`src/rtl/count_uart_pkg.sv`:
```
// Shared types and constants for the counter UART transmitter.
// Optional even parity is enabled with COUNT_UART_TX_PARITY_EN.
package count_uart_pkg;

  typedef enum logic [2:0] {
    IDLE,
    START,
    DATA,
    PARITY,
    STOP
  } tx_state_t;

  localparam int   DATA_BITS = 8;
  localparam logic TX_IDLE   = 1'b1;

endpackage

```
`src/rtl/count_uart_tx_if.sv`:
```
// Valid/ready byte handshake between the counter and the UART transmitter.
// The counter side is the master, the transmitter the slave.
interface count_uart_tx_if;
  import count_uart_pkg::*;

  logic [DATA_BITS-1:0] in_data;
  logic                 in_valid;
  logic                 in_ready;

  modport master (
    output in_data,
    output in_valid,
    input  in_ready
  );

  modport slave (
    input  in_data,
    input  in_valid,
    output in_ready
  );

endinterface

```
`src/rtl/count_uart_tx_baud_tick_gen.sv`:
```
// Bit-period timer: counts 0..CLKS_PER_BIT-1 while run is high.
// tick pulses on the terminal count; clear restarts a full period.
module baud_tick_gen #(
  parameter int CLKS_PER_BIT = 16
) (
  input  logic clk,
  input  logic rst_n,
  input  logic clear,
  input  logic run,
  output logic tick
);

  localparam int W =
    (CLKS_PER_BIT > 1) ? $clog2(CLKS_PER_BIT) : 1;
  localparam logic [W-1:0] LAST = W'(CLKS_PER_BIT - 1);

  logic [W-1:0] cnt_q, cnt_d;

  assign tick = run && (cnt_q == LAST);

  always_comb begin
    cnt_d = cnt_q;
    if (clear || tick) begin
      cnt_d = '0;
    end else if (run) begin
      cnt_d = cnt_q + 1'b1;
    end
  end

  always_ff @(posedge clk or negedge rst_n) begin
    if (!rst_n) begin
      cnt_q <= '0;
    end else begin
      cnt_q <= cnt_d;
    end
  end

endmodule

```
`src/rtl/count_uart_tx.sv`:
```
// Serialises the counter byte as an 8N1 UART frame on a registered tx pin.
// Define COUNT_UART_TX_PARITY_EN to insert an even-parity bit before stop.
module count_uart_tx
  import count_uart_pkg::*;
#(
  parameter int CLKS_PER_BIT = 16,
  parameter int STOP_BITS    = 1
) (
  input  logic             clk,
  input  logic             rst_n,
  count_uart_tx_if.slave   in_if,
  output logic             tx,
  output logic             busy,
  output logic             frame_done
);

  localparam logic [2:0] LAST_IDX = 3'(DATA_BITS - 1);

  tx_state_t            state_q, state_d;
  logic [DATA_BITS-1:0] shift_q, shift_d;
  logic [2:0]           idx_q, idx_d;
  logic                 stop_q, stop_d;
  logic                 tx_q, tx_d;
  logic                 tick;
  logic                 accept;
  logic                 last_stop;
  logic                 last_bit;
`ifdef COUNT_UART_TX_PARITY_EN
  logic                 par_q, par_d;
`endif

  assign in_if.in_ready = (state_q == IDLE);
  assign accept    = in_if.in_valid && in_if.in_ready;
  assign last_stop = (STOP_BITS == 1) || stop_q;
  assign last_bit  = (idx_q == LAST_IDX);
  assign tx        = tx_q;
  assign busy      = (state_q != IDLE);

  baud_tick_gen #(
    .CLKS_PER_BIT(CLKS_PER_BIT)
  ) u_baud (
    .clk  (clk),
    .rst_n(rst_n),
    .clear(accept),
    .run  (busy),
    .tick (tick)
  );

  always_ff @(posedge clk or negedge rst_n) begin
    if (!rst_n) begin
      state_q <= IDLE;
    end else begin
      state_q <= state_d;
    end
  end

  always_comb begin
    state_d = state_q;
    unique case (state_q)
      IDLE:  if (accept) state_d = START;
      START: if (tick) state_d = DATA;
      DATA: begin
        if (tick && last_bit) begin
`ifdef COUNT_UART_TX_PARITY_EN
          state_d = PARITY;
`else
          state_d = STOP;
`endif
        end
      end
`ifdef COUNT_UART_TX_PARITY_EN
      PARITY: if (tick) state_d = STOP;
`else
      PARITY: state_d = IDLE;
`endif
      STOP: if (tick && last_stop) state_d = IDLE;
      default: state_d = IDLE;
    endcase
  end

  // tx_d anticipates the bit that starts on the next cycle
  always_comb begin
    frame_done = (state_q == STOP) && tick && last_stop;
    tx_d       = tx_q;
    unique case (1'b1)
      accept:
        tx_d = 1'b0;
      (state_q == START) && tick:
        tx_d = shift_q[0];
      (state_q == DATA) && tick && !last_bit:
        tx_d = shift_q[1];
`ifdef COUNT_UART_TX_PARITY_EN
      (state_q == DATA) && tick && last_bit:
        tx_d = par_q;
      (state_q == PARITY) && tick:
        tx_d = TX_IDLE;
`else
      (state_q == DATA) && tick && last_bit:
        tx_d = TX_IDLE;
`endif
      default:
        tx_d = tx_q;
    endcase
  end

  always_comb begin
    shift_d = shift_q;
    idx_d   = idx_q;
    stop_d  = stop_q;
    if (accept) begin
      shift_d = in_if.in_data;
      idx_d   = '0;
      stop_d  = 1'b0;
    end else if (tick && state_q == DATA) begin
      shift_d = shift_q >> 1;
      idx_d   = idx_q + 1'b1;
    end else if (tick && state_q == STOP) begin
      stop_d  = !last_stop;
    end
  end

`ifdef COUNT_UART_TX_PARITY_EN
  always_comb begin
    par_d = par_q;
    if (accept) begin
      par_d = ^in_if.in_data;
    end
  end

  always_ff @(posedge clk or negedge rst_n) begin
    if (!rst_n) begin
      par_q <= 1'b0;
    end else begin
      par_q <= par_d;
    end
  end
`endif

  always_ff @(posedge clk or negedge rst_n) begin
    if (!rst_n) begin
      shift_q <= '0;
      idx_q   <= '0;
      stop_q  <= 1'b0;
      tx_q    <= TX_IDLE;
    end else begin
      shift_q <= shift_d;
      idx_q   <= idx_d;
      stop_q  <= stop_d;
      tx_q    <= tx_d;
    end
  end

endmodule

```
`src/flat_wrapper.sv`:
```
// flat-port wrapper written by rule: the top's interface ports become plain ports
module count_uart_tx_flat import count_uart_pkg::*;
#(
  parameter int CLKS_PER_BIT = 16,
  parameter int STOP_BITS    = 1
)
  (clk, rst_n, tx, busy, frame_done, in_if_in_data, in_if_in_valid, in_if_in_ready);
  count_uart_tx_if in_if_i ();
  input  logic clk;
  input  logic rst_n;
  output logic tx;
  output logic busy;
  output logic frame_done;
  input wire logic [$bits(in_if_i.in_data)-1:0] in_if_in_data;
  input wire logic [$bits(in_if_i.in_valid)-1:0] in_if_in_valid;
  output wire logic [$bits(in_if_i.in_ready)-1:0] in_if_in_ready;
  assign in_if_i.in_data = in_if_in_data;
  assign in_if_i.in_valid = in_if_in_valid;
  assign in_if_in_ready = in_if_i.in_ready;
  count_uart_tx #(.CLKS_PER_BIT(CLKS_PER_BIT), .STOP_BITS(STOP_BITS)) u_core (.clk(clk), .rst_n(rst_n), .in_if(in_if_i), .tx(tx), .busy(busy), .frame_done(frame_done));
endmodule
```
`config.mk`:
```
export PLATFORM = ihp-sg13g2
export DESIGN_NAME = count_uart_tx_flat
export DESIGN_NICKNAME = d
export VERILOG_FILES = /design/src/rtl/count_uart_pkg.sv /design/src/rtl/count_uart_tx_if.sv /design/src/rtl/count_uart_tx_baud_tick_gen.sv /design/src/rtl/count_uart_tx.sv /design/src/flat_wrapper.sv
export SDC_FILE = /design/constraint.sdc
export NUM_CORES = 1
export LEC_CHECK = 0
export ABC_AREA = 1
export BUFFER_PORTS_ARGS = -buffer_cell sg13g2_buf_2
export CAP_MARGIN = 20
export CELL_PAD_IN_SITES_DETAIL_PLACEMENT = 0
export CELL_PAD_IN_SITES_GLOBAL_PLACEMENT = 1
export CORE_MARGIN = 35
export CORE_UTILIZATION = 30
export DETAILED_ROUTE_END_ITERATION = 8
export GPL_ROUTABILITY_DRIVEN = 0
export GPL_TIMING_DRIVEN = 0
export HOLD_SLACK_MARGIN = 0.08
export PLACE_DENSITY = 0.58
export SYNTH_ARGS = -nofsm -noshare
export SYNTH_HDL_FRONTEND = slang
export SYNTH_SLANG_ARGS = --single-unit
```
`constraint.sdc`:
```
create_clock -name clk -period 2.6 [get_ports clk]
set_input_delay 0.13 -clock clk [delete_from_list [all_inputs] [get_ports clk]]
set_output_delay 0.13 -clock clk [all_outputs]
set_load 0.03 [all_outputs]
```
==> results of run 1 <==
-- synth_stat cells --
library cell,instances
sg13g2_inv_1,17
sg13g2_a21oi_2,3
sg13g2_nor3_2,3
sg13g2_nand2_1,20
sg13g2_nor3_1,4
sg13g2_buf_8,1
sg13g2_nand2_2,7
sg13g2_inv_2,1
sg13g2_nand3_1,10
sg13g2_nor2_1,11
sg13g2_nor2b_1,5
sg13g2_buf_2,1
sg13g2_nor2_2,5
sg13g2_o21ai_1,6
sg13g2_dfrbpq_1,19
sg13g2_a22oi_1,1
sg13g2_xnor2_1,1
sg13g2_a21oi_1,8
-- registers in the layout, indices dropped and copies added, names as in the netlist --
| name | cells |
|---|---|
| u_core.idx_q | 3 |
| u_core.shift_q | 8 |
| u_core.state_q | 3 |
| u_core.tx | 1 |
| u_core.u_baud.cnt_q | 4 |
-- report_power, final --
part / switching (mW) / internal [mW]
clock network: 0.0703 / 0.0719
registers: 0.0450 / 0.542
logic: 0.156 / 0.106
-- placed cells by master, fill, tap and decap left out, types with 3 or more instances in the layout --
cell             count
sg13g2_nand2_2       7
sg13g2_buf_2        15
sg13g2_nor2_2        5
sg13g2_nor3_2        3
sg13g2_nand3_1      10
sg13g2_buf_1         5
sg13g2_buf_4         5
sg13g2_inv_1        18
sg13g2_o21ai_1       6
sg13g2_nand2_1      20
sg13g2_a21oi_2       3
sg13g2_nor2b_1       5
sg13g2_a21oi_1       8
sg13g2_nor2_1       11
sg13g2_dfrbpq_1     19
sg13g2_nor3_1        4
-- layer usage --
metal | GRT usage [%] | vias to the layer above | wire length [microns]
Metal5 | 0 | - | 0
Metal4 | 0 | 0 | 8
Metal2 | 5.63 | 345 | 1910
Metal3 | 3.98 | 4 | 1550
Metal1 | - | 457 | -
-- layout make-up --
type | instances | share of cell area [%]
sequential | 19 | 44.8
multi-input combinational | 84 | 37.2
timing repair buffer | 19 | 7.86
inverter | 18 | 4.80
clock buffer | 5 | 3.49
buffer | 2 | 1.57
clock inverter | 1 | 0.262
-- cell families (layout without fill, tap and decap cells) --
logic type / Yosys count / after routing / share of synthesized area [%]
simple gates: 65 / 65 / 31.4
buf+inv: 20 / 45 / 7.21
compound gates: 18 / 18 / 9.88
flops: 19 / 19 / 50.7
xor+xnor: 1 / 1 / 0.791
-- metrics by stage --
stage	setup slack [ns]	std cells
after floorplan	1.59	123
after global placement	1.55	137
after detailed placement	1.33	142
after CTS	1.31	148
after global routing	1.21	148
final	1.32	148
-- worst paths after layout --
check | start | endpoint | slack [ns] | cells after the start
max | u_core.state_q[1]$_DFFE_PN0P_ | u_core.shift_q[2]$_DFFE_PN0P_ | 1.32 | 8
min | in_if_in_data[7] | u_core.shift_q[7]$_DFFE_PN0P_ | 0.10 | 3
max reg2reg | u_core.state_q[1]$_DFFE_PN0P_ | u_core.shift_q[2]$_DFFE_PN0P_ | 1.32 | 8
min reg2reg | u_core.u_baud.cnt_q[2]$_DFFE_PN0P_ | u_core.u_baud.cnt_q[2]$_DFFE_PN0P_ | 0.30 | 1
max in group asynchronous | rst_n | u_core.state_q[0]$_DFFE_PN0P_ | 2.02 | 3
min in group asynchronous | rst_n | u_core.tx$_DFFE_PN1P_ | 0.28 | 2
-- worst reg2reg max path: cells and delay by family, from the launching register on --
| kind | cells | stage delay [ns] |
|---|---|---|
| compound gates | 1 | 0.06 |
| buf+inv | 3 | 0.37 |
| flops | 1 | 0.25 |
| simple gates | 4 | 0.48 |
==> PnR_summary.wiki, run 1 <==
{| class="wikitable"
! Metric !! Value
|-
| DIE WIDTH || 148 microns
|-
| TritonCTS clock tree || built
|-
| Cell at the root of the clock tree || sg13g2_buf_4
|-
| Post-Route Setup TNS || 0 ns
|-
| Number of ports placed on the die boundary || 15
|-
| Vias in the first global route || 920
|-
| Clock tree skew after final layout || 0.00168 ns
|-
| Period minus WS final || ~1.3 ns
|-
| Number of gates resized after cts || 0
|-
| Footprint of the multi-input gates || 773 sq um
|-
| Number of buffers inserted during clock tree synthesis || 5
|-
| # Post-CTS Setup Buffers || 0
|-
| Worst Path Class, Setup || reg -> reg
|-
| Crit path arrival time || 1.35 ns
|-
| Worst-case hold slack || 0.101 ns
|-
| Worst Tran Pin Value || 0.237 ns
|-
| Fraction of final layout cells sized beyond drive strength 1 || 27.0%
|-
| Footprint of the flip-flops and latches || roughly 930 sq um
|-
| CP delay by family, top || simple AND/OR/NAND/NOR gates
|-
| Longest individual stage delay on the worst path || roughly 0.25 ns
|-
| Synthesis-to-layout area growth || 13.1%
|-
| Upper clock frequency limit || between 700 and 800 MHz
|-
| Most frequent CP cell || sg13g2_nand2_2
|-
| Sequential cell area fraction in the yosys report || 50.7%
|-
| Clock Sinks || 19
|-
| Number of diodes || 0
|-
| Share of the core filled with cells in the final layout || 37.2%
|-
| Total cell area at the placement stage || approximately 0.0020 sq mm
|-
| Crit path capture type || flop
|-
| Filler cells || approximately 380
|-
| Synthesized instance count || 123
|-
| DR WL/cell || 23.4 microns
|-
| Max cap viols || 0
|-
| Routed wire length || 3470 microns
|-
| Buffering stage count on the worst path with inverters included || 3
|-
| Clock slew seen by the registers of the worst setup and hold paths || ~0.04 ns
|-
| DRC violation count after routing || 0
|-
| Largest fanout on the critical path || 8
|-
| Final Setup Violations || 0
|-
| First-pass iteration count of the detailed router || 3
|-
| Antenna violations before repair || 0
|-
| Top area cells in the synthesized netlist || sg13g2_dfrbpq_1 51%, sg13g2_nand2_1 7.9%, sg13g2_inv_1 5.0%, sg13g2_nand3_1 4.9%, sg13g2_nor2_1 4.3%
|-
| Count of different cell masters after synthesis || 18
|-
| Max_slew headroom || 90.5%
|-
| Static leakage || 224 nW
|-
| Worst min-delay path category || in -> reg
|-
| Via Count || 806
|-
| First-pass GRT wire length || 5660 microns
|-
| Final total power || 991 uW
|-
| Number of hold violations in the final report || 0
|-
| ANT nets after route || 0
|-
| Effective utilization at floorplan || 32.9%
|-
| Result of the run || finished, final reports clean
|-
| Top cell type by total area after synthesis || sg13g2_dfrbpq_1
|-
| CP cell instances || inv_1, nor3_2, nand2_2, nand2_2, buf_8, buf_1, nor2_2, a21oi_2
|-
| Net count reported at finish || 160
|-
| Yosys top cell area share || 50.7%
|-
| Core region area || 0.00558 sq mm
|-
| Number of warning messages in the yosys log || 1
|-
| Ratio of routed vias to standard cells || 5.45
|-
| Unrepaired setup endpoints after global routing || no
|-
| Worst-skew pair later-pin latency || 0.19 ns
|-
| Kind of start point of the critical path || flop
|-
| Total grt overflow || 0
|-
| Std-Cell Rows || 19
|-
| Required time at the worst-slack endpoint || 2.67 ns
|-
| Post-synthesis instance area || 0.00184 sq mm
|-
| Vert. Die Dim || 148 microns
|-
| Number of max-fanout violations in the final report || 0
|-
| Number of buffer cells added on primary ports || 14
|-
| Aggregate global-route resource usage || 2.36%
|-
| Power density over the cells || around 480 mW/mm^2
|-
| Fin. max-slew vios || 0
|-
| Area of all placed cells without fillers || around 0.0021 sq mm
|-
| Pin count of the biggest net entering global routing || 9
|-
| Number of tap cells added at floorplan || 0
|-
| Final critical-path share of the clock period || 49.3%
|-
| Master of the slowest instance on the critical path || sg13g2_dfrbpq_1
|-
| Die outline area || 0.0220 sq mm
|-
| CTS Hold Buffers Added || 0
|-
| Synth Net Count || 134
|-
| Synthesized area divided by synthesized cell count || 14.9 sq um
|-
| Maximum count of clock buffers along a single path || 2
|-
| Synthesis-stage register bit count || 19
|-
| VDD IR max || ~1900 uV
|-
| Half-perimeter wire length after detailed placement || 2690 microns
|-
| Level count of the clock H-tree || 2
|-
| Violation count after the first detailed-route iteration || 21
|}
Note: power is estimated with default switching activity, not from simulation.
==> inputs of run 2 (changes only) <==
- clock period: 2.6 -> 1.2 ns (I/O delays scaled with it)
==> run 2 against run 1 <==
Effect of this change:
- die area unchanged
- wire length increased by 1.5%
- via count increased by 5.7%
- register-to-register slack got worse by 1.2 ns
- highest routed layer unchanged
- sequential share of layout area decreased by 3.1 points
- power increased by 120%
- fmax increased by 17%
- flip-flop and latch count unchanged
- utilization increased by 2.8 points
==> PnR_summary.wiki, run 2 (synthesized netlist as in run 1, its figures left out) <==
{| class="wikitable"
! Metric !! Value
|-
| Power density over the cells || 984 mW/mm^2 (was 477 mW/mm^2)
|-
| Cell Int Power || 1.60 mW (was 720 uW)
|-
| Final Setup Violations || 0 (unchanged)
|-
| Clock tree skew after final layout || 0.00234 ns (was 0.00168 ns)
|-
| Die outline area || 0.0220 sq mm (unchanged)
|-
| Footprint of the multi-input gates || 773 sq um (unchanged)
|-
| Fraction of final layout cells sized beyond drive strength 1 || 25.6% (was 27.0%)
|-
| Aggregate global-route resource usage || 2.36% (unchanged)
|-
| Crit path arrival time || 1.17 ns (was 1.35 ns)
|-
| Area of all placed cells without fillers || 0.00223 sq mm (was 0.00208 sq mm)
|-
| Buffering stage count on the worst path with inverters included || 2 (was 3)
|-
| Post-layout worst setup margin || 0.101 ns (was 1.32 ns)
|-
| Ratio of routed vias to standard cells || 5.20 (was 5.45)
|-
| Number of buffers inserted during clock tree synthesis || 5 (unchanged)
|-
| Upper clock frequency limit || 910 MHz (was 780 MHz)
|-
| Synthesis-to-layout area growth || 21.6% (was 13.1%)
|-
| DRC violation count after routing || 0 (unchanged)
|-
| Registers with the most flip-flops || u_core.shift_q: 8 flops, u_core.u_baud.cnt_q: 4 flops (unchanged)
|-
| Number of hold violations in the final report || 0 (unchanged)
|-
| Vias in the first global route || 935 (was 920)
|-
| Most frequent CP cell || sg13g2_nand2_2 (unchanged)
|-
| Total instance count after detailed placement || 142 (unchanged)
|-
| Kind of start point of the critical path || flop (unchanged)
|-
| Max cap viols || 0 (unchanged)
|-
| Worst Path Class, Setup || reg -> reg (unchanged)
|-
| Sequential share of power || 57.9% (was 59.2%)
|-
| Net count reported at finish || 176 (was 160)
|-
| Half-perimeter wire length after detailed placement || 2690 microns (unchanged)
|-
| Via Count || 852 (was 806)
|-
| Clock slew seen by the registers of the worst setup and hold paths || 0.04 ns (about the same)
|-
| First-pass GRT wire length || 5680 microns (was 5660 microns)
|-
| Level count of the clock H-tree || 2 (unchanged)
|-
| TritonCTS clock tree || built (unchanged)
|-
| Number of tap cells added at floorplan || 0 (unchanged)
|-
| Period minus WS final || 1.10 ns (was 1.28 ns)
|-
| Antenna violations before repair || 0 (unchanged)
|-
| First-pass iteration count of the detailed router || 3 (unchanged)
|-
| Highest-count cells in the layout ignoring fill and taps || 20 x sg13g2_nand2_1, 19 x sg13g2_dfrbpq_1, 18 x sg13g2_inv_1 (unchanged)
|-
| Worst-case setup slack after placement || -0.0722 ns (was 1.33 ns)
|-
| Total cell area at the placement stage || 0.00200 sq mm (unchanged)
|-
| CP cell instances || nor3_2, nand2_2, nand2_2, buf_8, buf_2, nor2_2, a21oi_2 (was inv_1, nor3_2, nand2_2, nand2_2, buf_8, buf_1, nor2_2, a21oi_2)
|-
| Worst-skew pair later-pin latency || 0.19 ns (about the same)
|-
| Flip-flop count of the largest register, all copies and words added || 8 (unchanged)
|-
| Worst min-delay path category || in -> reg (unchanged)
|-
| Routed wire length || 3520 microns (was 3470 microns)
|-
| Fin. max-slew vios || 0 (unchanged)
|-
| Core region area || 0.00558 sq mm (unchanged)
|-
| Clock Sinks || 19 (unchanged)
|-
| Clock power frac || 14.0% (was 14.4%)
|-
| CP delay by family, top || simple AND/OR/NAND/NOR gates (unchanged)
|-
| Total grt overflow || 0 (unchanged)
|-
| Footprint of the flip-flops and latches || 931 sq um (unchanged)
|-
| Largest reg by FF count || u_core.shift_q (unchanged)
|-
| Master of the slowest instance on the critical path || sg13g2_dfrbpq_1 (unchanged)
|-
| Violation count after the first detailed-route iteration || 11 (was 21)
|-
| Number of diodes || 0 (unchanged)
|-
| Final critical-path share of the clock period || 91.6% (was 49.3%)
|-
| Unrepaired setup endpoints after global routing || no (unchanged)
|-
| Max_slew headroom || 90.7% (was 90.5%)
|-
| Required time at the worst-slack endpoint || 1.27 ns (was 2.67 ns)
|-
| DR WL/cell || 21.5 microns (was 23.4 microns)
|-
| Most frequent standard cell in the layout excluding fill and tap cells || sg13g2_nand2_1 (unchanged)
|-
| VDD IR max || 4040 uV (was 1860 uV)
|-
| Number of ports placed on the die boundary || 15 (unchanged)
|-
| Worst-case hold slack || 0.0881 ns (was 0.101 ns)
|-
| Cell at the root of the clock tree || sg13g2_buf_4 (unchanged)
|-
| Pin count of the biggest net entering global routing || 9 (unchanged)
|-
| Filler cells || 374 (was 382)
|-
| DIE WIDTH || 148 microns (unchanged)
|-
| Vert. Die Dim || 148 microns (unchanged)
|-
| Net switching share of the total power || 27.3% (was 27.4%)
|-
| Longest individual stage delay on the worst path || 0.24 ns (was 0.25 ns)
|-
| Final total power || 2.20 mW (was 991 uW)
|-
| Result of the run || finished, final reports clean (unchanged)
|-
| Number of buffer cells added on primary ports || 14 (unchanged)
|-
| Effective utilization at floorplan || 32.9% (unchanged)
|-
| Crit path capture type || flop (unchanged)
|-
| Static leakage || 217 nW (was 224 nW)
|-
| Number of max-fanout violations in the final report || 0 (unchanged)
|-
| Post-route non-filler standard cell count || 164 (was 148)
|-
| Worst Tran Pin Value || 0.234 ns (was 0.237 ns)
|-
| Std-Cell Rows || 19 (unchanged)
|-
| Net switching power figure || 600 uW (was 272 uW)
|-
| ANT nets after route || 0 (unchanged)
|-
| Largest fanout on the critical path || 8 (unchanged)
|-
| Maximum count of clock buffers along a single path || 2 (unchanged)
|-
| Portion of total power attributed to combinational logic || 28.1% (was 26.4%)
|}
run 2: cell count changes in the layout (fill, tap and decap cells not counted), sizes merged:
cell,before,now
buf,26,38
dlygate4sd3,0,4
run 2: tightest hold or removal path: cells and delay by family:
family | cells | cell delay [ns]
AOI/OAI and AO/OA | 2 | 0.13
buffers and inverters | 1 | 0.06
run 2: layout make-up:
type                    instances  share of cell area (%)
repair buffers                 35                    14.3
clock inverters                 1                   0.244
flip-flops and latches         19                    41.7
multi-input cells              84                    34.6
inverters                      18                    4.47
plain buffers                   2                    1.46
clock buffers                   5                    3.25
run 2: power groups by stage:
stage | Combinational [mW] | Clock, mW | Sequential [mW]
after floorplan | 0.436 | 0 | 1.26
after global placement | 0.563 | 0 | 1.28
after detailed placement | 0.580 | 0 | 1.29
after CTS | 0.594 | 0.319 | 1.27
after global routing | 0.703 | 0.342 | 1.29
final | 0.617 | 0.307 | 1.27
run 2: what timing repair did:
item / CTS / global route
resized for setup: 1 / 1
pin swaps: 0 / 3
endpoints found under the setup margin: 6 / 7
hold buffers: 4 / 0
setup buffers: 0 / 12
endpoints found under the hold margin: 4 / 0
run 2: path summary, 6_finish.rpt:
check | slack [ns] | cells past startpoint | startpoint | end
worst max register to register | 0.10 | 7 | u_core.state_q[0]$_DFFE_PN0P_ | u_core.shift_q[2]$_DFFE_PN0P_
worst min register to register | 0.30 | 1 | u_core.u_baud.cnt_q[2]$_DFFE_PN0P_ | u_core.u_baud.cnt_q[2]$_DFFE_PN0P_
worst max-delay path | 0.10 | 7 | u_core.state_q[0]$_DFFE_PN0P_ | u_core.shift_q[2]$_DFFE_PN0P_
max in group asynchronous | 0.69 | 3 | rst_n | u_core.state_q[0]$_DFFE_PN0P_
worst min-delay path | 0.09 | 3 | in_if_in_data[4] | u_core.shift_q[4]$_DFFE_PN0P_
min in group asynchronous | 0.20 | 2 | rst_n | u_core.tx$_DFFE_PN1P_
run 2: per-layer routing:
metal | wire length [microns] | track usage (%)
Metal3 | 1560 | 3.98
Metal4 | 11 | 0
Metal2 | 1950 | 5.63
Metal5 | 0 | 0
run 2: metrics by stage:
stage / TNS (ns) / util [%]
6_report: 0 / 40.0
5_1_grt: 0 / 40.0
4_1_cts: 0 / 38.4
3_5_place_dp: -0.336 / 35.8
3_3_place_gp: 0 / 35.2
2_1_floorplan: 0 / -
